This design was run with modified .lib files in place of the original ASAP7 PDK's. Gate delays, capacitances and power were changed (see the excerpt below), so these are not the results of the original ASAP7. The PDK's .lef, .gds and wire RC files are unchanged.

--- config.mk ---
export PLATFORM = asap7
export DESIGN_NAME = evt_pulse_gen
export DESIGN_NICKNAME = d
export VERILOG_FILES = /design/src/rtl/evt_pulse_pkg.sv /design/src/rtl/evt_pulse_gen_chan.sv /design/src/rtl/evt_pulse_gen.sv
export SDC_FILE = /design/constraint.sdc
export NUM_CORES = 1
export LEC_CHECK = 0
export BUFFER_PORTS_ARGS = -buffer_cell BUFx2_ASAP7_75t_R
export CAP_MARGIN = 10
export CELL_PAD_IN_SITES_DETAIL_PLACEMENT = 1
export CELL_PAD_IN_SITES_GLOBAL_PLACEMENT = 2
export CORE_MARGIN = 1.2
export CORE_UTILIZATION = 43
export CORNER = TC
export DETAILED_ROUTE_END_ITERATION = 12
export PLACE_DENSITY = 0.95
export RECOVER_POWER = 25
export SLEW_MARGIN = 15
export SYNTH_ARGS = -nofsm -noshare
export SYNTH_HDL_FRONTEND = slang
export SYNTH_SLANG_ARGS = --single-unit
export TC_NLDM_LIB_FILES = /design/modified/asap7sc7p5t_AO_RVT_TT_nldm_211120.lib /design/modified/asap7sc7p5t_INVBUF_RVT_TT_nldm_220122.lib /design/modified/asap7sc7p5t_OA_RVT_TT_nldm_211120.lib /design/modified/asap7sc7p5t_SIMPLE_RVT_TT_nldm_211120.lib /design/modified/asap7sc7p5t_SEQ_RVT_TT_nldm_220123.lib
--- constraint.sdc ---
# times in ps, capacitances in fF
create_clock -name clk -period 810 [get_ports clk]
set_input_delay 40.5 -clock clk [delete_from_list [all_inputs] [get_ports clk]]
set_output_delay 40.5 -clock clk [all_outputs]
set_load 0.5 [all_outputs]
--- src/rtl/evt_pulse_pkg.sv ---
// Shared limits and defaults for the event/pulse generator slice.
// Channel, synchronizer and counter widths are bounded here.
package evt_pulse_pkg;

  localparam int N_CH_MIN     = 1;
  localparam int N_CH_MAX     = 32;
  localparam int N_CH_DEF     = 4;

  localparam int SYNC_MIN     = 2;
  localparam int SYNC_MAX     = 4;
  localparam int SYNC_DEF     = 2;

  localparam int DEB_W_MIN    = 1;
  localparam int DEB_W_DEF    = 4;

  localparam int PERIOD_W_MIN = 1;
  localparam int PERIOD_W_DEF = 16;

endpackage

--- src/rtl/evt_pulse_gen_chan.sv ---
// One input channel: synchronizer, debounce filter,
// registered edge pulses and a sticky edge-seen flag.
module evt_chan
  import evt_pulse_pkg::*;
#(
  parameter int SYNC_STAGES = SYNC_DEF,
  parameter int DEB_W       = DEB_W_DEF
) (
  input  logic             clk,
  input  logic             rst_n,
  input  logic [DEB_W-1:0] deb_len,
  input  logic             data_in,
  input  logic             evt_clr,
  output logic             level,
  output logic             redge,
  output logic             fedge,
  output logic             evt_flag
);

  logic [SYNC_STAGES-1:0] sync_q, sync_d;
  logic [DEB_W-1:0]       cnt_q, cnt_d;
  logic                   level_q, level_d;
  logic                   redge_q, redge_d;
  logic                   fedge_q, fedge_d;
  logic                   flag_q, flag_d;
  logic                   s;

  assign s = sync_q[SYNC_STAGES-1];

  always_comb begin
    sync_d  = {sync_q[SYNC_STAGES-2:0], data_in};
    cnt_d   = '0;
    level_d = level_q;
    redge_d = 1'b0;
    fedge_d = 1'b0;
    // a set from last cycle's edge beats a same-cycle clear
    flag_d  = redge_q | fedge_q | (flag_q & ~evt_clr);
    if (s != level_q) begin
      if (cnt_q >= deb_len) begin
        level_d = s;
        redge_d = s;
        fedge_d = ~s;
      end else begin
        cnt_d = cnt_q + DEB_W'(1);
      end
    end
  end

  always_ff @(posedge clk or negedge rst_n) begin
    if (!rst_n) begin
      sync_q  <= '0;
      cnt_q   <= '0;
      level_q <= 1'b0;
      redge_q <= 1'b0;
      fedge_q <= 1'b0;
      flag_q  <= 1'b0;
    end else begin
      sync_q  <= sync_d;
      cnt_q   <= cnt_d;
      level_q <= level_d;
      redge_q <= redge_d;
      fedge_q <= fedge_d;
      flag_q  <= flag_d;
    end
  end

  assign level    = level_q;
  assign redge    = redge_q;
  assign fedge    = fedge_q;
  assign evt_flag = flag_q;

endmodule

--- src/rtl/evt_pulse_gen.sv ---
// Periodic tick generator plus N_CH debounced edge-detect
// channels, all in the clk domain.
module evt_pulse_gen
  import evt_pulse_pkg::*;
#(
  parameter int N_CH        = N_CH_DEF,
  parameter int SYNC_STAGES = SYNC_DEF,
  parameter int DEB_W       = DEB_W_DEF,
  parameter int PERIOD_W    = PERIOD_W_DEF
) (
  input  logic                clk,
  input  logic                rst_n,
  input  logic                pulse_en,
  input  logic [PERIOD_W-1:0] period,
  input  logic [DEB_W-1:0]    deb_len,
  input  logic [N_CH-1:0]     data_in,
  input  logic [N_CH-1:0]     evt_clr,
  output logic                tick,
  output logic [N_CH-1:0]     level,
  output logic [N_CH-1:0]     redge,
  output logic [N_CH-1:0]     fedge,
  output logic [N_CH-1:0]     evt_flag
);

  logic [PERIOD_W-1:0] cnt_q, cnt_d;
  logic [PERIOD_W-1:0] last;
  logic                tick_q, tick_d;

  assign last = period - PERIOD_W'(1);

  // >= rather than == so a shrunk period wraps at once
  always_comb begin
    cnt_d  = '0;
    tick_d = 1'b0;
    if (pulse_en && period != '0) begin
      if (cnt_q >= last) begin
        tick_d = 1'b1;
      end else begin
        cnt_d = cnt_q + PERIOD_W'(1);
      end
    end
  end

  always_ff @(posedge clk or negedge rst_n) begin
    if (!rst_n) begin
      cnt_q  <= '0;
      tick_q <= 1'b0;
    end else begin
      cnt_q  <= cnt_d;
      tick_q <= tick_d;
    end
  end

  assign tick = tick_q;

  for (genvar i = 0; i < N_CH; i++) begin : g_chan
    evt_chan #(
      .SYNC_STAGES (SYNC_STAGES),
      .DEB_W       (DEB_W)
    ) u_chan (
      .clk      (clk),
      .rst_n    (rst_n),
      .deb_len  (deb_len),
      .data_in  (data_in[i]),
      .evt_clr  (evt_clr[i]),
      .level    (level[i]),
      .redge    (redge[i]),
      .fedge    (fedge[i]),
      .evt_flag (evt_flag[i])
    );
  end

endmodule

--- asap7_excerpts/config.mk ---
# From asap7/config.mk (excerpt)
# The design's config.mk overrides what is set with ?=.
export DONT_USE_CELLS          = *x1p*_ASAP7* *xp*_ASAP7*
export DONT_USE_CELLS          += SDF* ICG*
export PLACE_DENSITY ?= 0.60
export MIN_ROUTING_LAYER       ?= M2
export MIN_CLK_ROUTING_LAYER   ?= M4
export MAX_ROUTING_LAYER       ?= M7
--- asap7_excerpts/tech.lef ---
# From asap7/lef/asap7_tech_1x_201209.lef (excerpt)
LAYER M1
  TYPE ROUTING ;
  DIRECTION VERTICAL ;
  PITCH 0.036 ;
  WIDTH 0.018 ;
END M1
LAYER M2
  TYPE ROUTING ;
  DIRECTION HORIZONTAL ;
  WIDTH 0.018 ;
  PITCH 0.045 0.036 ;
END M2
LAYER M3
  TYPE ROUTING ;
  DIRECTION VERTICAL ;
  PITCH 0.036 ;
  WIDTH 0.018 ;
END M3
LAYER M4
  TYPE ROUTING ;
  DIRECTION HORIZONTAL ;
  PITCH 0.048 ;
  WIDTH 0.024 ;
END M4
LAYER M5
  TYPE ROUTING ;
  DIRECTION VERTICAL ;
  PITCH 0.048 ;
  WIDTH 0.024 ;
END M5
LAYER M6
  TYPE ROUTING ;
  DIRECTION HORIZONTAL ;
  PITCH 0.064 ;
  WIDTH 0.032 ;
END M6
LAYER M7
  TYPE ROUTING ;
  DIRECTION VERTICAL ;
  PITCH 0.064 ;
  WIDTH 0.032 ;
  TYPE ROUTING ;
  DIRECTION VERTICAL ;
END M7
# From asap7/lef/asap7sc7p5t_28_R_1x_220121a.lef (excerpt)
SITE asap7sc7p5t
  CLASS CORE ;
  SIZE 0.054 BY 0.270 ;
END asap7sc7p5t
--- asap7_excerpts/setRC.tcl ---
# From asap7/setRC.tcl (excerpt)
# Resistance in kohm and capacitance in fF, per um of wire. Final timing uses extracted values instead.
set_layer_rc -layer M2 -resistance 4.62311E-02 -capacitance 1.84542E-01
set_layer_rc -layer M3 -resistance 3.63251E-02 -capacitance 1.53955E-01
set_layer_rc -layer M4 -resistance 2.03083E-02 -capacitance 1.89434E-01
set_layer_rc -layer M5 -resistance 1.93005E-02 -capacitance 1.71593E-01
set_layer_rc -layer M6 -resistance 1.18619E-02 -capacitance 1.76146E-01
set_layer_rc -layer M7 -resistance 1.25311E-02 -capacitance 1.47030E-01
set_wire_rc -signal -resistance 3.23151E-02 -capacitance 1.73323E-01
set_wire_rc -clock -resistance 5.13971E-02 -capacitance 1.44549E-01
--- asap7_excerpts/modified/cells.lib ---
/* Modified .lib (not the original ASAP7 values) */
/* Excerpt of the modified library that the flow read. It holds, for a selection of cell families,
   the type with the most total area after synthesis (run 1). It also covers part of the worst setup
   path after synthesis (run 1). Delay tables are given for some arcs of that path, cut to the rows
   and columns near its slews and loads. Where several tables fit an arc's edges, the slowest sets
   its delay; tables that set no delay on this path are left out. Further tables are examples, with
   their first few index points only. All files have the units and conditions of the first. Other
   cells, attributes and tables are omitted. */
/* /design/modified/asap7sc7p5t_AO_RVT_TT_nldm_211120.lib (modified) */
library (asap7sc7p5t_AO_RVT_TT_nldm_211120) {
  delay_model : table_lookup;
  capacitive_load_unit (1,ff);
  leakage_power_unit : "1pW";
  time_unit : "1ps";
  voltage_unit : "1V";
  nom_voltage : 0.7;
  lu_table_template (delay_template_7x7_x1) {
    variable_1 : input_net_transition;
    variable_2 : total_output_net_capacitance;
  }
  cell (AO21x1_ASAP7_75t_R) {
    area : 0.08748;
    leakage_power () {
      value : 93.4264;
    }
    pin (Y) {
      direction : output;
      function : "(A1 * A2) + (B)";
      timing () {
        related_pin : "A1";
        timing_sense : positive_unate;
        timing_type : combinational;
        cell_rise (delay_template_7x7_x1) {
          index_1 ("5, 10");
          index_2 ("0.72, 1.44, 2.88");
          values ( \
            "17.3334, 20.7354, 26.9174", \
            "18.4851, 21.8855, 28.0618" \
          );
        }
      }
    }
    pin (A1) {
      direction : input;
      capacitance : 0.633868;
    }
    pin (A2) {
      direction : input;
      capacitance : 0.649823;
    }
    pin (B) {
      direction : input;
      capacitance : 0.65064;
    }
  }
}
/* /design/modified/asap7sc7p5t_INVBUF_RVT_TT_nldm_220122.lib (modified) */
library (asap7sc7p5t_INVBUF_RVT_TT_nldm_211120) {
  lu_table_template (delay_template_7x7_x1) {
    variable_1 : input_net_transition;
    variable_2 : total_output_net_capacitance;
  }
  cell (BUFx2_ASAP7_75t_R) {
    area : 0.0729;
    leakage_power () {
      value : 69.5773;
    }
    pin (Y) {
      direction : output;
      function : "A";
    }
    pin (A) {
      direction : input;
      capacitance : 0.475508;
    }
  }
  cell (BUFx4f_ASAP7_75t_R) {
    area : 0.11664;
    pin (Y) {
      direction : output;
      function : "A";
      timing () {
        related_pin : "A";
        timing_sense : positive_unate;
        timing_type : combinational;
        cell_fall (delay_template_7x7_x1) {
          index_1 ("10, 20");
          index_2 ("5.76, 11.52");
          values ( \
            "13.6025, 16.787", \
            "15.8239, 19.0006" \
          );
        }
      }
    }
    pin (A) {
      direction : input;
      capacitance : 0.893729;
    }
  }
  cell (INVx1_ASAP7_75t_R) {
    area : 0.04374;
    leakage_power () {
      value : 27.1142;
    }
    pin (Y) {
      direction : output;
      function : "!A";
      timing () {
        related_pin : "A";
        timing_sense : negative_unate;
        timing_type : combinational;
        cell_rise (delay_template_7x7_x1) {
          index_1 ("5, 10, 20");
          index_2 ("0.72, 1.44");
          values ( \
            "6.76901, 9.64443", \
            "8.52537, 11.3836", \
            "11.3613, 14.9632" \
          );
        }
      }
    }
    pin (A) {
      direction : input;
      capacitance : 0.750113;
    }
  }
}
/* /design/modified/asap7sc7p5t_OA_RVT_TT_nldm_211120.lib (modified) */
library (asap7sc7p5t_OA_RVT_TT_nldm_211120) {
  lu_table_template (delay_template_7x7_x1) {
    variable_1 : input_net_transition;
    variable_2 : total_output_net_capacitance;
  }
  cell (OA21x2_ASAP7_75t_R) {
    area : 0.10206;
    leakage_power () {
      value : 65.7941;
    }
    pin (Y) {
      direction : output;
      function : "(A1 * B) + (A2 * B)";
    }
    pin (A1) {
      direction : input;
      capacitance : 0.63234;
    }
    pin (A2) {
      direction : input;
      capacitance : 0.666776;
    }
    pin (B) {
      direction : input;
      capacitance : 0.652826;
    }
  }
  cell (OA33x2_ASAP7_75t_R) {
    area : 0.1458;
    pin (Y) {
      direction : output;
      function : "(A1 * B1) + (A1 * B2) + (A1 * B3) + (A2 * B1) + (A2 * B2) + (A2 * B3) + (A3 * B1) + (A3 * B2) + (A3 * B3)";
      timing () {
        related_pin : "B1";
        timing_sense : positive_unate;
        timing_type : combinational;
        when : "(A1 * !A2 * !A3 * !B2 * !B3)";
        cell_rise (delay_template_7x7_x1) {
          index_1 ("10, 20");
          index_2 ("1.44, 2.88");
          values ( \
            "29.9966, 34.3034", \
            "33.6193, 37.9317" \
          );
        }
      }
    }
    pin (A1) {
      direction : input;
      capacitance : 0.587958;
    }
    pin (A2) {
      direction : input;
      capacitance : 0.553846;
    }
    pin (A3) {
      direction : input;
      capacitance : 0.627503;
    }
    pin (B1) {
      direction : input;
      capacitance : 0.625703;
    }
    pin (B2) {
      direction : input;
      capacitance : 0.603604;
    }
    pin (B3) {
      direction : input;
      capacitance : 0.666978;
    }
  }
}
/* /design/modified/asap7sc7p5t_SIMPLE_RVT_TT_nldm_211120.lib (modified) */
library (asap7sc7p5t_SIMPLE_RVT_TT_nldm_211120) {
  lu_table_template (delay_template_7x7_x1) {
    variable_1 : input_net_transition;
    variable_2 : total_output_net_capacitance;
  }
  power_lut_template (power_template_7x7_x1) {
    variable_1 : input_transition_time;
    variable_2 : total_output_net_capacitance;
  }
  cell (AND3x1_ASAP7_75t_R) {
    area : 0.08748;
    leakage_power () {
      value : 51.3876;
    }
    pin (Y) {
      direction : output;
      function : "(A * B * C)";
      internal_power () {
        related_pin : "C";
        rise_power (power_template_7x7_x1) {
          index_1 ("5, 10, 20");
          index_2 ("0.72, 1.44, 2.88");
          values ( \
            "0.111534, 0.116399, 0.121628", \
            "0.107866, 0.112508, 0.117769", \
            "0.102459, 0.106671, 0.109284" \
          );
        }
      }
    }
    pin (A) {
      direction : input;
      capacitance : 0.55437;
    }
    pin (B) {
      direction : input;
      capacitance : 0.519834;
    }
    pin (C) {
      direction : input;
      capacitance : 0.519153;
    }
  }
  cell (AND4x2_ASAP7_75t_R) {
    area : 0.11664;
    pin (Y) {
      direction : output;
      function : "(A * B * C * D)";
      timing () {
        related_pin : "A";
        timing_sense : positive_unate;
        timing_type : combinational;
        cell_rise (delay_template_7x7_x1) {
          index_1 ("5, 10, 20");
          index_2 ("1.44, 2.88, 5.76");
          values ( \
            "24.5857, 28.1095, 33.8843", \
            "25.3394, 28.9086, 34.6629", \
            "27.2561, 30.8161, 36.5641" \
          );
        }
      }
    }
    pin (A) {
      direction : input;
      capacitance : 0.558456;
    }
    pin (B) {
      direction : input;
      capacitance : 0.518086;
    }
    pin (C) {
      direction : input;
      capacitance : 0.515762;
    }
    pin (D) {
      direction : input;
      capacitance : 0.531867;
    }
  }
  cell (MAJx2_ASAP7_75t_R) {
    area : 0.13122;
    leakage_power () {
      value : 74.7236;
    }
    pin (Y) {
      direction : output;
      function : "(A * B) + (A * C) + (B * C)";
      timing () {
        related_pin : "A";
        timing_sense : positive_unate;
        timing_type : combinational;
        cell_rise (delay_template_7x7_x1) {
          index_1 ("5, 10");
          index_2 ("1.44, 2.88");
          values ( \
            "15.0465, 17.7164", \
            "16.0707, 18.7354" \
          );
        }
      }
    }
    pin (A) {
      direction : input;
      capacitance : 0.747022;
    }
    pin (B) {
      direction : input;
      capacitance : 1.40964;
    }
    pin (C) {
      direction : input;
      capacitance : 1.19876;
    }
  }
  cell (NAND2x1_ASAP7_75t_R) {
    area : 0.08748;
    leakage_power () {
      value : 37.4066;
    }
    pin (Y) {
      direction : output;
      function : "(!A) + (!B)";
      timing () {
        related_pin : "A";
        timing_sense : negative_unate;
        timing_type : combinational;
        cell_rise (delay_template_7x7_x1) {
          index_1 ("5, 10, 20");
          index_2 ("0.72, 1.44, 2.88");
          values ( \
            "8.92431, 11.4735, 16.4456", \
            "10.3995, 13.0324, 17.9879", \
            "13.5456, 16.1289, 21.1458" \
          );
        }
      }
    }
    pin (A) {
      direction : input;
      capacitance : 0.841656;
    }
    pin (B) {
      direction : input;
      capacitance : 0.841781;
    }
  }
  cell (NOR3x1_ASAP7_75t_R) {
    area : 0.16038;
    leakage_power () {
      value : 60.8959;
    }
    pin (Y) {
      direction : output;
      function : "(!A * !B * !C)";
    }
    pin (A) {
      direction : input;
      capacitance : 1.63164;
    }
    pin (B) {
      direction : input;
      capacitance : 1.58498;
    }
    pin (C) {
      direction : input;
      capacitance : 1.53165;
    }
  }
  cell (NOR3x2_ASAP7_75t_R) {
    area : 0.2916;
    pin (Y) {
      direction : output;
      function : "(!A * !B * !C)";
      timing () {
        related_pin : "C";
        timing_sense : negative_unate;
        timing_type : combinational;
        cell_rise (delay_template_7x7_x1) {
          index_1 ("20, 40, 80");
          index_2 ("1.44, 2.88");
          values ( \
            "17.5973, 20.9385", \
            "20.9375, 24.7201", \
            "25.0896, 29.6273" \
          );
        }
      }
    }
    pin (A) {
      direction : input;
      capacitance : 3.30193;
    }
    pin (B) {
      direction : input;
      capacitance : 3.22913;
    }
    pin (C) {
      direction : input;
      capacitance : 2.97883;
    }
  }
  cell (OR3x1_ASAP7_75t_R) {
    area : 0.08748;
    leakage_power () {
      value : 39.5146;
    }
    pin (Y) {
      direction : output;
      function : "(A) + (B) + (C)";
    }
    pin (A) {
      direction : input;
      capacitance : 0.508698;
    }
    pin (B) {
      direction : input;
      capacitance : 0.475633;
    }
    pin (C) {
      direction : input;
      capacitance : 0.475879;
    }
  }
  cell (OR5x1_ASAP7_75t_R) {
    area : 0.11664;
    pin (Y) {
      direction : output;
      function : "(A) + (B) + (C) + (D) + (E)";
      timing () {
        related_pin : "E";
        timing_sense : positive_unate;
        timing_type : combinational;
        cell_fall (delay_template_7x7_x1) {
          index_1 ("5, 10");
          index_2 ("0.72, 1.44, 2.88");
          values ( \
            "27.2569, 29.9915, 34.3379", \
            "27.9181, 30.6306, 35.0021" \
          );
        }
      }
    }
    pin (A) {
      direction : input;
      capacitance : 0.444328;
    }
    pin (B) {
      direction : input;
      capacitance : 0.403914;
    }
    pin (C) {
      direction : input;
      capacitance : 0.402485;
    }
    pin (D) {
      direction : input;
      capacitance : 0.403027;
    }
    pin (E) {
      direction : input;
      capacitance : 0.435112;
    }
  }
  cell (TIEHIx1_ASAP7_75t_R) {
    area : 0.04374;
    leakage_power () {
      value : 0.333197;
    }
    pin (H) {
      direction : output;
      function : "1";
    }
  }
  cell (XOR2x2_ASAP7_75t_R) {
    area : 0.16038;
    leakage_power () {
      value : 138.791;
    }
    pin (Y) {
      direction : output;
      function : "(A * !B) + (!A * B)";
      timing () {
        related_pin : "A";
        timing_sense : positive_unate;
        timing_type : combinational;
        when : "!B";
        cell_rise (delay_template_7x7_x1) {
          index_1 ("5, 10, 20");
          index_2 ("1.44, 2.88");
          values ( \
            "17.6939, 20.6948", \
            "18.6205, 21.6193", \
            "20.3386, 23.3234" \
          );
        }
      }
      internal_power () {
        related_pin : "B";
        when : "!A";
        rise_power (power_template_7x7_x1) {
          index_1 ("5, 10, 20");
          index_2 ("1.44, 2.88");
          values ( \
            "0.265399, 0.273699", \
            "0.261643, 0.270401", \
            "0.257907, 0.265706" \
          );
        }
      }
    }
    pin (A) {
      direction : input;
      capacitance : 0.801128;
    }
    pin (B) {
      direction : input;
      capacitance : 0.845667;
    }
  }
}
/* /design/modified/asap7sc7p5t_SEQ_RVT_TT_nldm_220123.lib (modified) */
library (asap7sc7p5t_SEQ_RVT_TT_nldm_220123) {
  lu_table_template (delay_template_7x7) {
    variable_1 : input_net_transition;
    variable_2 : total_output_net_capacitance;
  }
  power_lut_template (passive_power_template_7x1) {
    variable_1 : input_transition_time;
  }
  cell (DFFASRHQNx1_ASAP7_75t_R) {
    area : 0.37908;
    leakage_power () {
      value : 181.79;
    }
    pin (QN) {
      direction : output;
      function : "IQN";
      timing () {
        related_pin : "CLK";
        timing_sense : non_unate;
        timing_type : rising_edge;
        cell_rise (delay_template_7x7) {
          index_1 ("5, 10, 20");
          index_2 ("0.72, 1.44");
          values ( \
            "52.8246, 58.1668", \
            "54.601, 59.9415", \
            "58.0571, 63.4153" \
          );
        }
      }
    }
    pin (CLK) {
      direction : input;
      capacitance : 0.541592;
      internal_power () {
        when : "(!D * !RESETN * !SETN * !QN)";
        rise_power (passive_power_template_7x1) {
          index_1 ("5, 10, 20");
          values ( \
            "0.37382, 0.369751, 0.362919" \
          );
        }
      }
    }
    pin (D) {
      direction : input;
      capacitance : 0.657164;
    }
    pin (RESETN) {
      direction : input;
      capacitance : 0.865554;
    }
    pin (SETN) {
      direction : input;
      capacitance : 1.26296;
    }
    ff (IQN,IQNN) {
      clear : "!SETN";
      clocked_on : "CLK";
      next_state : "!D";
      preset : "!RESETN";
    }
  }
}
The following results are with the modified .lib, not the original.
Word level (Yosys, flattened, before mapping)
Index checks and enable logic that the tools add are counted.
{ "classes": {"add_sub_neg": 6, "magnitude_cmp": 5, "eq_ne": 4, "n_mux": 28, "bitwise": 20, "n_reduce_logical": 6} }
{ "ops": {"columns": ["operator", "n"], "rows": [
  ["$mux W16", 2],
  ["$mux W4", 8],
  ["$mux W1", 18],
  ["$add A16 B1 Y16 const B", 1],
  ["$add A4 B1 Y4 const B", 4],
  ["$ge A16 B16 Y1", 1],
  ["$ge A4 B4 Y1", 4],
  ["$reduce_bool A16 Y1", 1],
  ["$sub A16 B1 Y16 const B", 1],
  ["$not A1 Y1", 8],
  ["$or A1 B1 Y1", 8],
  ["$reduce_and A2 Y1", 4],
  ["$and A1 B1 Y1", 4],
  ["$ne A1 B1 Y1", 4],
  ["$logic_and A1 B1 Y1", 1]
]} }
{ "totals": {"reg_bits": 57, "in_bits": 31, "output_inout_bits": 17, "wordCells": 95} }

Longest topological paths before layout
Gate-level depths: netlist (run 1).
{ "depth": {"ltp_word": 4, "mapped_depth": 12, "ltp_nobuf": 8} }

Cells and area by module
Synthesis (run 1) repeated with hierarchy kept, for this count alone.
{ "hier_totals": {"hier_cells": 359, "area_unflattened_um2": 52.823} }
{ "by_module_without_submodules": {"columns": ["module", "n_inst", "cells_per_inst", "area_per_inst_um2", "seq_area_each_um2"], "rows": [
  ["evt_chan", 4, 41, 6.678, 3.791],
  ["evt_pulse_gen", 1, 195, 26.113, 6.444]
]} }

Worst setup path before layout (run 1)
No wires, ideal clock.
{ "synth_timing": {"path_kind": "input port to flip-flop", "start": "input period[4]", "end": "register cnt_q[14]", "setup_time_ps": 19.7, "arrival_ps": 312.2, "required_ps": 790.3, "path_slack_ps": 478.1, "cell_stages": 12, "path_buffers": 4, "path_cell_list": "BUFx6f -> OR5x1 -> BUFx4f -> OR4x1 -> OR3x1 -> BUFx3 -> OR3x1 -> NOR3x2 -> OA33x2 -> OA21x2 -> BUFx6f -> AND4x2"} }
{ "synth_between": {"elab_chain_len": 4, "word_cells_on_any_way": 6, "classes_between": "add/sub (1); order compare (1); mux (2); reduce/logical (2)"} }
{ "synth_rtl": {"columns": ["item", "line_no", "rtl"], "rows": [
  ["start: declaration", "evt_pulse_gen.sv:14", "input logic [PERIOD_W-1:0] period,"],
  ["$sub A16 B1 Y16", "evt_pulse_gen.sv:29", "assign last = period - PERIOD_W'(1);"],
  ["$ge A16 B16 Y1", "evt_pulse_gen.sv:36", "if (cnt_q >= last) begin"],
  ["$mux W16", "evt_pulse_gen.sv:36", null],
  ["$mux W16 *", "evt_pulse_gen.sv:35", "if (pulse_en && period != '0) begin"],
  ["named net cnt_d[14]", "evt_pulse_gen.sv:25", "logic [PERIOD_W-1:0] cnt_q, cnt_d;"],
  ["end signal: assignment", "evt_pulse_gen.sv:49", "cnt_q <= cnt_d;"],
  ["end: declaration", "evt_pulse_gen.sv:25", null]
]} }
Mark *: on every way through the listed nets, which the timed path passes. The rest lies on a longest branch.
A chain may end at the register's enable or synchronous reset.

Final worst setup path (run 1)
{ "layout_timing": {"start": "register cnt_q[7]", "end": "register tick_q (netlist: tick)"} }
{ "layout_between": {"elab_chain_len": 3} }
{ "layout_rtl": {"columns": ["item", "line_no", "rtl"], "rows": [
  ["$ge A16 B16 Y1", "evt_pulse_gen.sv:36", null],
  ["$mux W1", "evt_pulse_gen.sv:36", null],
  ["$mux W1", "evt_pulse_gen.sv:35", null],
  ["named net tick_d", "evt_pulse_gen.sv:27", "logic tick_q, tick_d;"],
  ["end signal: assignment", "evt_pulse_gen.sv:50", "tick_q <= tick_d;"],
  ["end: declaration", "evt_pulse_gen.sv:27", null]
]} }
The timed path passes the listed nets, and every way through them passes these cells.

The excerpt's cells in the synthesized netlist (run 1)
{ "synth_cells_by_type": {"columns": ["cell", "n", "area_um2"], "rows": [
  ["DFFASRHQNx1", 57, 21.608],
  ["XOR2x2", 18, 2.887],
  ["AND3x1", 26, 2.274],
  ["BUFx2", 31, 2.260],
  ["INVx1", 50, 2.187],
  ["OR3x1", 19, 1.662],
  ["MAJx2", 12, 1.575],
  ["OA21x2", 14, 1.429],
  ["AO21x1", 13, 1.137],
  ["NAND2x1", 12, 1.050],
  ["NOR3x1", 4, 0.642],
  ["AND4x2", 4, 0.467],
  ["OA33x2", 3, 0.437],
  ["OR5x1", 3, 0.350],
  ["NOR3x2", 1, 0.292],
  ["BUFx4f", 1, 0.117],
  ["TIEHIx1", 1, 0.044],
  ["types not in the excerpt (18)", 93, 10.527],
  ["all cells", 362, 50.943]
]} }

Slew, load and delay along the worst setup path after synthesis (run 1)
No wires, ideal clock.
{ "synth_launch": {"path_kind": "input port to flip-flop", "port_arrival_ps": 40.5} }
{ "synth_path_arcs": {"columns": ["cell", "arc", "edges", "input_slew_ps", "load_fF", "cell_delay_ps"], "rows": [
  ["BUFx6f", "A->Y", "fall->fall", 0.0, 4.96, 9.5],
  ["OR5x1", "E->Y", "fall->fall", 6.3, 1.83, 31.3],
  ["BUFx4f", "A->Y", "fall->fall", 14.6, 7.66, 15.7],
  ["OR4x1", "C->Y", "fall->fall", 10.7, 3.70, 30.6],
  ["OR3x1", "C->Y", "fall->fall", 20.4, 0.56, 18.3],
  ["BUFx3", "A->Y", "fall->fall", 6.6, 4.39, 13.0],
  ["OR3x1", "C->Y", "fall->fall", 8.9, 5.17, 27.9],
  ["NOR3x2", "C->Y", "fall->rise", 24.4, 1.88, 19.4],
  ["OA33x2", "B1->Y", "rise->rise", 19.7, 0.65, 31.1],
  ["OA21x2", "B->Y", "rise->rise", 10.9, 5.54, 36.3],
  ["BUFx6f", "A->Y", "rise->rise", 32.7, 5.55, 15.4],
  ["AND4x2", "A->Y", "rise->rise", 8.0, 0.66, 23.1]
]} }
{ "synth_capture": {"arrival_ps": 312.2, "required_ps": 790.3, "path_slack_ps": 478.1} }

The following results are with the modified .lib, not the original.
==> summary.md, run 1 <==
| Metric | Value |
|---|---|
| Clock latency at the later pin of the worst-skew pair | `36 ps` |
| Slew Limit Fails | `0` |
| Cells after synthesis | `362` |
| CP Cell Sequence | `OA21x2 > OA22x2 > OR3x1 > OA211x2 > AO21x1 > OA33x2 > OA21x2 > NOR2x1` |
| Post-route cell area | `58.2 sq um` |
| Die Y | `13.3 um` |
| Seq cells post-synth | `57` |
| Synthesis-to-finish area growth | `14.3%` |
| Setup crit end kind | `register` |
| CP max-delay cell | `DFFASRHQNx1` |
| I/O pin count | `48` |
| Top Family by Delay on Critical Path | `compound AO/OA/AOI/OAI gates` |
| Worst EP arrival | `approximately 400 ps` |
| Drt pass-1 iters | `2` |
| Fillers | `774` |
| Sequential element share of the synthesized area | `between 40% and 50%` |
| IO Port Bufs | `47` |
| DP HPWL | `650 um` |
| Setup repair after global routing missed its margin | `no` |
| Wire per inst | `about 1.6 um` |
| Slowest stage delay, CP | `86 ps` |
| Hold crit path type | `in -> reg` |
| Die W | `13.3 um` |
| Pwr Density | `4740 nW/um^2` |
| Routed wl M3 | `about 440 um` |
| Maximum vdd ir drop | `2.49 mV` |
| Placed cell area | `approximately 56 sq um` |
| Vias in the first global route | `between 3000 and 4000` |
| Worst hold slack | `9.96 ps` |
| Sequential Area | `21.6 sq um` |
| CTS max path bufs | `2` |
| Count of different cell masters after synthesis | `35` |
| Clock tree sinks | `57` |
| Cell Area, Synth | `50.9 sq um` |
| Hold Violations, Final | `0` |
| Crit path top cell by count | `OA21x2` |
| Setup crit start | `cnt_q[7]` |
| Number of buffers created by CTS | `9` |
| Final setup violation count | `0` |
| Nets | `475` |
| Multi-input combinational cell area | `24.3 sq um` |
| DRT antenna net count | `0` |
| Syn Area/Cell | `0.141 sq um` |
| Die area | `176 sq um` |
| Non-filler cells, final | `527` |
| Final Critical Period | `381 ps` |
| Vias per cell | `6.32` |
| All-Layer GR Usage | `5.96%` |
| CTS tree | `built` |
| Congestion Overflow GR | `0` |
| Static Leak | `20.7 nW` |
| M2 Routed Length | `344 um` |
| TNS Setup | `0 ps` |
| Rows | `39` |
| Placed cell count | `around 500` |
| CTS resizes | `0` |
| Crit start category | `register` |
| Post-route setup slack | `~430 ps` |
| Max-Cap Viols | `0` |
| CTS Hold Bufs | `2` |
| Critical R2R Launch | `cnt_q[7]` |
| R2R Path End | `tick` |
| Residual DRC | `0` |
| CORE AREA | `~110 sq um` |
| Kind of critical path | `reg -> reg` |
| Routed M4 length | `about 47 um` |
| Largest net degree at the start of global routing | `58` |
| First-pass GRT wire length | `about 1400 um` |
| Max Clk Rate | `2.62 GHz` |
| N_diodes | `0` |
| Reg clk slew, reported paths | `13 ps` |
| Core Util, Final | `51.2%` |
| Final WL | `855 um` |
| Total number of vias | `3331` |
| Initial Util | `around 45%` |
| WP depth | `8` |
| Slew HR | `~43%` |
| Setup WS pre-CTS | `419 ps` |
| Yosys warning count | `1` |
| Setup bufs post-CTS | `0` |
| Share of layout cells above drive strength 1 | `around 37%` |
| CTS H-tree lvls | `3` |
| Clock Skews | `2.78 ps` |
| GP Congestion | `0.520` |
| First DRT Iteration DRCs | `57` |
| R2r setup slk | `429 ps` |
| Worst Path Max Fanout | `17` |
| Worst Max-Slew Pin Slew | `183 ps` |
| Total power draw | `between 200 and 300 uW` |
| Worst Setup EP | `tick` |
| Period utilization | `around 47%` |
| Required @ worst endpoint | `825 ps` |
| R2R cell count | `8` |
| Buf/Inv on CP | `0` |
| Root Buffer | `BUFx4` |
| Status | `complete, no violations` |
-- how the worst min path moves through the flow --
stage,cells after the start,start,endpoint
global route,2,data_in[0],g_chan[0].u_chan.sync_q[0]
detailed placement,1,data_in[0],g_chan[0].u_chan.sync_q[0]
CTS,1,data_in[2],g_chan[2].u_chan.sync_q[0]
finish,2,data_in[0],g_chan[0].u_chan.sync_q[0]
floorplan,0,rst_n,cnt_q[0]
global placement,1,data_in[0],g_chan[0].u_chan.sync_q[0]
-- where the power goes --
group / internal [mW] / switching (mW)
clock: 0.0404 / 0.0316
combinational: 0.0541 / 0.0294
sequential: 0.105 / 0.0151
-- cells in the mapped netlist (all sizes together) --
library cell	number	share of area, %
OA22	2	0.57
OR5	3	0.69
OR2	6	1.0
NAND3	3	0.94
AO221	1	0.29
AO32	1	0.23
AND4	12	2.5
XOR2	18	5.7
NAND2	12	2.1
AND2	18	3.1
AND3	29	5.1
OR3	19	3.3
INV	50	4.3
TIEHI	1	0.086
OAI21	11	2.5
AO22	2	0.52
AO21	13	2.2
BUF	36	5.6
AO211	1	0.46
NOR3	5	1.8
OA211	9	2.1
MAJ	12	3.1
AOI21	2	0.46
DFFASRHQN	57	42
XNOR2	10	3.1
OA33	3	0.86
NOR2	6	1.0
OR4	6	1.2
OA21	14	2.8
-- logic make-up after synthesis --
| family | after synthesis | synth area share, % |
|---|---|---|
| and+or+nand+nor | 119 | 22.7 |
| buffers and inverters | 86 | 9.87 |
| AOI/OAI and AO/OA | 59 | 13.0 |
| DFF | 57 | 42.4 |
| xor gates and xnor gates | 28 | 8.82 |
| adders and majority gates | 12 | 3.09 |
| other | 1 | 0.0859 |
-- metal layers --
metal  global-route usage [%]  share of wire, %  vias up
M3                       12.0                51      118
M7                          0                 0        -
M6                          0                 0        0
M5                       2.24               3.3        0
M4                       1.44               5.5       26
M1                          -                 -     1307
M2                       13.5                40     1880
-- cell type report --
cell class / instances / area share [%]
Multi-Input combinational cell: 218 / 41.7
Timing Repair Buffer: 51 / 6.39
Inverter: 50 / 3.76
Clock buffer: 13 / 2.58
Tap cell: 78 / 3.91
Sequential cell: 57 / 37.1
Clock inverter: 3 / 0.301
Tie cell: 57 / 4.28
-- registers in the layout (all words and copies together) (netlist names) --
register	flops
g_chan.u_chan.cnt_q	16
tick	1
g_chan.u_chan.fedge	4
cnt_q	16
g_chan.u_chan.level	4
g_chan.u_chan.sync_q	8
g_chan.u_chan.evt_flag	4
g_chan.u_chan.redge	4
-- worst reg2reg max path: stages (launching register included) --
cell and delay (ps):
DFFASRHQNx1 86, OA21x2 41, OA22x2 28, OR3x1 19, OA211x2 40, AO21x1 25
OA33x2 45, OA21x2 51, NOR2x1 24
-- cells in the final DEF (no fill, tap or decap), types with 2 or more instances in the layout --
cell,count
AOI21x1,2
OR3x1,19
OA211x2,9
NAND3x1,3
AND3x1,26
NOR3x1,4
INVx2,3
AND4x1,8
BUFx10,2
XOR2x2,18
XNOR2x2,10
OA22x2,2
AND3x2,3
OR4x1,6
OR2x2,6
NAND2x1,12
AND4x2,4
AND2x2,18
AO22x1,2
OR5x1,3
INVx1,50
MAJx2,12
DFFASRHQNx1,57
BUFx4,9
OA33x2,3
OAI21x1,11
TIEHIx1,57
AO21x1,13
BUFx2,51
NOR2x1,6
BUFx3,2
OA21x2,14
Note: power is estimated with default switching activity, not from simulation.
==> run 2, diff against run 1 <==
--- a/config.mk
+++ b/config.mk
@@ -5,15 +5,16 @@
 export SDC_FILE = /design/constraint.sdc
 export NUM_CORES = 1
 export LEC_CHECK = 0
+export ABC_AREA = 1
 export BUFFER_PORTS_ARGS = -buffer_cell BUFx2_ASAP7_75t_R
 export CAP_MARGIN = 10
 export CELL_PAD_IN_SITES_DETAIL_PLACEMENT = 1
 export CELL_PAD_IN_SITES_GLOBAL_PLACEMENT = 2
 export CORE_MARGIN = 1.2
-export CORE_UTILIZATION = 43
+export CORE_UTILIZATION = 40
 export CORNER = TC
 export DETAILED_ROUTE_END_ITERATION = 12
-export PLACE_DENSITY = 0.95
+export PLACE_DENSITY = 0.94
 export RECOVER_POWER = 25
 export SLEW_MARGIN = 15
 export SYNTH_ARGS = -nofsm -noshare
==> constraint.sdc (replaced) <==
# times in ps, capacitances in fF
create_clock -name clk -period 390 [get_ports clk]
set_input_delay 19.5 -clock clk [delete_from_list [all_inputs] [get_ports clk]]
set_output_delay 19.5 -clock clk [all_outputs]
set_load 0.5 [all_outputs]
The following results are with the modified .lib, not the original.
==> run 2 against run 1 <==
Effect of this change:
- global-route usage grew 0.38 points
- synthesized cell count grew 3.9%
- critical endpoint is now cnt_q[15]
- sequential share of layout area shrank 2.0 points
- routed wire length grew 13%
- non-clock buffer count grew 8
- final cell count grew 6.8%
- fmax grew 45%
==> summary.md, run 2 <==
| Metric | Value |
|---|---|
| CTS max path bufs | `2` |
| Die area | `195 sq um` |
| CP max-delay cell | `DFFASRHQNx1` |
| Area contributors post-synth | `DFFASRHQNx1, XOR2x2, AND3x1, OR3x1, NAND2x1` |
| M2 Routed Length | `351 um` |
| Crit start category | `register` |
| N_diodes | `0` |
| Rows | `42` |
| Commonest non-fill, non-tap cell in the layout | `BUFx2` |
| DP HPWL | `729 um` |
| Yosys warning count | `1` |
| Synth Flop Type | `DFFASRHQNx1` |
| Drt pass-1 iters | `3` |
| GP Congestion | `between 0.5 and 0.6` |
| Max-Cap Viols | `0` |
| R2r setup slk | `127 ps` |
| Hold Violations, Final | `0` |
| CTS tree | `built` |
| All-Layer GR Usage | `6.34%` |
| Die W | `13.9 um` |
| Cell Area, Synth | `~53 sq um` |
| Seq cells post-synth | `57` |
| Period utilization | `67.4%` |
| NetSw | `165 uW` |
| Post-route cell area | `61.5 sq um` |
| Largest net degree at the start of global routing | `58` |
| CP Cell Sequence | `OR3x1 > OR4x1 > OR4x1 > OR4x1 > OR3x1 > NAND2x1 > AND3x1 > AND3x1` |
| Wire per inst | `1.72 um` |
| Nets | `about 500` |
| Final setup violation count | `0` |
| Vias per cell | `about 6.2` |
| Worst Setup EP | `cnt_q[15]` |
| Status | `complete, no violations` |
| Final WL | `968 um` |
| DRT antenna net count | `0` |
| Placed cell area | `59.1 sq um` |
| Initial Util | `slightly above 40%` |
| Routed M4 length | `57 um` |
| Area leader, netlist | `DFFASRHQNx1` |
| Total number of vias | `3492` |
| Most frequent cells in the layout | `BUFx2, DFFASRHQNx1, TIEHIx1` |
| I/O pin count | `48` |
| Residual DRC | `0` |
| Kind of critical path | `reg -> reg` |
| Worst Max-Slew Pin Slew | `178 ps` |
| Cell Int Power | `389 uW` |
| Setup repair after global routing missed its margin | `no` |
| First-pass GRT wire length | `between 1500 and 2000 um` |
| Count of different cell masters after synthesis | `26` |
| R2R cell count | `8` |
| Slew HR | `around 44%` |
| Yosys top cell area share | `40.5%` |
| R2R Path End | `cnt_q[15]` |
| Slowest stage delay, CP | `73 ps` |
| Setup crit end kind | `register` |
| Synthesis-to-finish area growth | `15.3%` |
| TNS Setup | `0 ps` |
| CORE AREA | `130 sq um` |
| Cells after synthesis | `~380` |
| Share of layout cells above drive strength 1 | `35.5%` |
| Routed wl M3 | `518 um` |
| Pwr Density | `9020 nW/um^2` |
| Power share of the combinational group | `29.1%` |
| Switching Fraction | `29.8%` |
| Crit path top cell by count | `OR4x1` |
| Clock tree sinks | `57` |
| Setup bufs post-CTS | `0` |
| Die Y | `13.9 um` |
| Congestion Overflow GR | `0` |
| Clock latency at the later pin of the worst-skew pair | `37 ps` |
| Worst EP arrival | `~280 ps` |
| Number of buffers created by CTS | `9` |
| Synth cell count leaders | `DFFASRHQNx1, INVx1, AND3x1` |
| CTS H-tree lvls | `3` |
| Required @ worst endpoint | `408 ps` |
| Flop pwr share | `~45%` |
| Clock Skews | `about 2.8 ps` |
| Sequential element share of the synthesized area | `40.5%` |
| Vias in the first global route | `3562` |
| Reg clk slew, reported paths | `14 ps` |
| Root Buffer | `BUFx4` |
| Setup crit start | `cnt_q[2]` |
| Biggest regs | `cnt_q (16), g_chan.u_chan.cnt_q (16), g_chan.u_chan.sync_q (8)` |
| Most common cell in the netlist | `DFFASRHQNx1` |
| Clock power frac | `25.7%` |
| Syn Area/Cell | `0.142 sq um` |
| Maximum vdd ir drop | `2.21 mV` |
| Static Leak | `between 20 and 25 nW` |
| IO Port Bufs | `47` |
| Max Clk Rate | `3.80 GHz` |
| First DRT Iteration DRCs | `a little over 70` |
| Hold crit path type | `in -> reg` |
| Worst Path Max Fanout | `4` |
| Slew Limit Fails | `0` |
| Final Critical Period | `263 ps` |
| Critical R2R Launch | `cnt_q[2]` |
| Async SR Flop Fraction | `100%` |
run 2: cells by family after synthesis:
kind of cell / share of synthesized area (%)
xor+xnor: 12.6
flops: 40.5
buf+inv: 8.42
compound gates: 5.79
fa+ha+maj: 1.48
simple gates: 31.1
other cells: 0.0820
run 2: stage by stage:
stage	utilization [%]	std cells	power [mW]	worst slack (ps)	hold WS, ps
after global routing	47.1	563	0.572	120	0.0904
after floorplan	-	432	0.388	140	-2.30
after global placement	45.3	535	0.409	131	18.7
after CTS	47.1	563	0.557	127	1.45
final	47.1	563	0.554	127	1.76
after detailed placement	45.3	535	0.413	130	18.7
run 2: power by group through the flow:
stage                     logic [mW]  clock network, mW  registers (mW)
after floorplan                0.139                  0           0.249
after global placement         0.157                  0           0.253
after detailed placement       0.160                  0           0.254
after CTS                      0.162              0.144           0.250
after global routing           0.170              0.150           0.252
final                          0.162              0.143           0.250
run 2: worst max-delay path: cells and delay by family (launching register included):
family	cells	cell delay, ps
and+or+nand+nor	8	171
DFF	1	73
run 2: layout make-up:
| class | count | area, sq um |
|---|---|---|
| fillers | 882 | 68.9 |
| multi-input cells | 246 | 27.2 |
| flip-flops and latches | 57 | 21.6 |
| repair buffers | 59 | 4.30 |
| tie cells | 57 | 2.49 |
| well taps | 84 | 2.45 |
| inverters | 44 | 1.92 |
| clock buffers | 10 | 1.12 |
| clock inverters | 6 | 0.394 |
run 2: worst min-delay path by stage:
stage                     startpoint                    endpoint  depth (start not counted)
after floorplan                rst_n                    cnt_q[0]                          0
after global placement    data_in[1]  g_chan[1].u_chan.sync_q[0]                          1
after detailed placement  data_in[0]  g_chan[0].u_chan.sync_q[0]                          1
after CTS                   pulse_en                    cnt_q[5]                          3
after global routing        pulse_en                    cnt_q[5]                          3
final                       pulse_en                    cnt_q[0]                          3
run 2: metal layers:
metal / part of all wire, % / global-route usage, %
M5: 4.2 / 2.62
M3: 54 / 14.1
M2: 36 / 12.0
M4: 5.9 / 1.97
M7: 0 / 0
M6: 0 / 0
run 2: repair_timing:
| action | in CTS | in global routing |
|---|---|---|
| resized for setup | 0 | 0 |
| hold endpoints to repair | 4 | 0 |
| hold buffers | 12 | 0 |
==> run 3, diff against run 2 <==
==> constraint.sdc (replaced) <==
# times in ps, capacitances in fF
create_clock -name clk -period 258 [get_ports clk]
set_input_delay 12.9 -clock clk [delete_from_list [all_inputs] [get_ports clk]]
set_output_delay 12.9 -clock clk [all_outputs]
set_load 0.5 [all_outputs]
The following results are with the modified .lib, not the original.
==> run 3 against run 2 <==
Effect of this change:
- final cell count grew 5.2%
- worst hold slack lost 0.078 ps
- sequential cell count is the same
- clock skew shrank 0.46 ps
- sequential power grew 45%
- register-to-register slack lost 120 ps
- non-clock buffer count grew 29
- combinational power grew 79%
- fmax grew 5.1%
- sequential share of layout area shrank 1.4 points
- core utilization grew 2.0 points
==> summary.md, run 3 (synthesized netlist as in run 2, its figures left out) <==
| Metric | Value |
|---|---|
| Setup bufs post-CTS | `0` |
| Post-route cell area | `between 60 and 70 sq um` |
| All-Layer GR Usage | `6.43%` |
| Setup repair after global routing missed its margin | `no` |
| CORE AREA | `130 sq um` |
| IO Port Bufs | `47` |
| Die area | `195 sq um` |
| Max Clk Rate | `between 3 and 4 GHz` |
| CP max-delay cell | `DFFASRHQNx1` |
| Synthesis-to-finish area growth | `20.2%` |
| Rows | `42` |
| Commonest non-fill, non-tap cell in the layout | `BUFx2` |
| Number of buffers created by CTS | `9` |
| Kind of critical path | `reg -> reg` |
| CP Cell Sequence | `OR3x1 > OR4x1 > OR4x1 > OR4x1 > OR3x1 > NAND2x1 > AND3x1 > AND3x1` |
| Share of layout cells above drive strength 1 | `39.2%` |
| Nets | `approximately 530` |
| CTS tree | `built` |
| R2R cell count | `8` |
| M2 Routed Length | `between 300 and 400 um` |
| Routed M4 length | `55 um` |
| Worst EP arrival | `268 ps` |
| Largest net degree at the start of global routing | `a little under 60` |
| First DRT Iteration DRCs | `75` |
| Root Buffer | `BUFx4` |
| Residual DRC | `0` |
| Clock latency at the later pin of the worst-skew pair | `36 ps` |
| Drt pass-1 iters | `3` |
| First-pass GRT wire length | `about 1600 um` |
| Die W | `13.9 um` |
| Vias per cell | `5.95` |
| DP HPWL | `756 um` |
| Crit start category | `register` |
| Pwr Density | `13700 nW/um^2` |
| TNS Setup | `0 ps` |
| Critical R2R Launch | `cnt_q[1]` |
| Top Layer Used | `M5` |
| DRT antenna net count | `0` |
| Most frequent cells in the layout | `BUFx2, DFFASRHQNx1, TIEHIx1` |
| CTS max path bufs | `2` |
| Slew HR | `43.8%` |
| Hold crit path type | `in -> reg` |
| R2r setup slk | `~7.6 ps` |
| Initial Util | `40.9%` |
| Final Critical Period | `250 ps` |
| Placed cell count | `557` |
| Congestion Overflow GR | `0` |
| Setup crit end kind | `register` |
| Routed wl M3 | `520 um` |
| CTS H-tree lvls | `3` |
| Non-filler cells, final | `592` |
| Crit path top cell by count | `OR4x1` |
| Reg clk slew, reported paths | `13 ps` |
| Slew Limit Fails | `0` |
| Maximum vdd ir drop | `3.44 mV` |
| Slowest stage delay, CP | `around 68 ps` |
| Worst Max-Slew Pin Slew | `180 ps` |
| GP Congestion | `0.521` |
| Biggest regs | `cnt_q (16), g_chan.u_chan.cnt_q (16), g_chan.u_chan.sync_q (8)` |
| Vias in the first global route | `3638` |
| Clock Skews | `2.36 ps` |
| Static Leak | `between 20 and 25 nW` |
| Required @ worst endpoint | `about 280 ps` |
| Worst Setup EP | `cnt_q[15]` |
| Clock tree sinks | `between 50 and 60` |
| Worst Path Max Fanout | `4` |
| Status | `complete, no violations` |
| Final setup violation count | `0` |
| Hold Violations, Final | `0` |
| Final WL | `~980 um` |
| Setup crit start | `cnt_q[1]` |
| Wire per inst | `1.65 um` |
| Worst Hold Depth | `4` |
| N_diodes | `0` |
| Total number of vias | `3524` |
| Die Y | `approximately 14 um` |
| Period utilization | `a little over nine tenths` |
| R2R Path End | `cnt_q[15]` |
| I/O pin count | `48` |
| Max-Cap Viols | `0` |
| Placed cell area | `around 60 sq um` |
[run 3: changes by cell type in the layout (fill, tap and decap cells not counted)]
cell / before / now
BUFx10: 1 / 2
BUFx2: 59 / 66
BUFx3: 0 / 23
BUFx4f: 0 / 1
INVx3: 3 / 0
[run 3: power breakdown]
part           total (mW)  leakage [nW]  internal [mW]  switching (mW)
Clock               0.228          1.05          0.127           0.101
Combinational       0.290          18.3          0.179           0.111
Sequential          0.362          5.52          0.330          0.0310
Total               0.879          24.9          0.636           0.243
[run 3: through the flow]
step | setup WS (ps) | total power, mW | util, % | hold WS (ps)
3_3_place_gp | 11.4 | 0.646 | 46.8 | 12.1
5_1_grt | 0.570 | 0.910 | 49.2 | 0.0547
4_1_cts | 6.65 | 0.884 | 49.0 | 0.207
6_report | 7.60 | 0.879 | 49.2 | 1.68
3_5_place_dp | 10.1 | 0.651 | 46.8 | 12.0
2_1_floorplan | 7.77 | 0.587 | - | -8.90
[run 3: critical path, delay by kind of cell (launching register included)]
family        cells  cell delay (ps)
flops             1               68
simple gates      8              162
[run 3: cell type report]
cell class	count	area, sq um
inverters	44	1.92
multi-input cells	246	27.2
clock inverters	3	0.175
tie cells	57	2.49
flip-flops and latches	57	21.6
well taps	84	2.45
clock buffers	13	1.50
fillers	877	66.3
repair buffers	88	6.77
[run 3: repair_timing]
item	in CTS	in global routing
endpoints found under the hold margin	10	2
hold buffers	17	2
setup endpoints to repair	0	2
resized for setup	0	1
[run 3: worst min-delay path by stage]
| stage | to | from | slack (ps) |
|---|---|---|---|
| 3_3_place_gp | g_chan[0].u_chan.sync_q[0] | data_in[0] | 12 |
| 3_5_place_dp | g_chan[0].u_chan.sync_q[0] | data_in[0] | 12 |
| 4_1_cts | g_chan[0].u_chan.sync_q[0] | data_in[0] | 0.2 |
| 2_1_floorplan | cnt_q[0] | rst_n | -9 |
| 6_report | g_chan[0].u_chan.sync_q[0] | data_in[0] | 2 |
| 5_1_grt | g_chan[0].u_chan.sync_q[0] | data_in[0] | 0.05 |
[run 3: metal layers]
metal,vias to the layer above,global-route usage (%)
M4,40,1.79
M2,1952,12.4
M3,119,14.1
M5,0,2.96
M1,1413,-
M6,0,0
M7,-,0
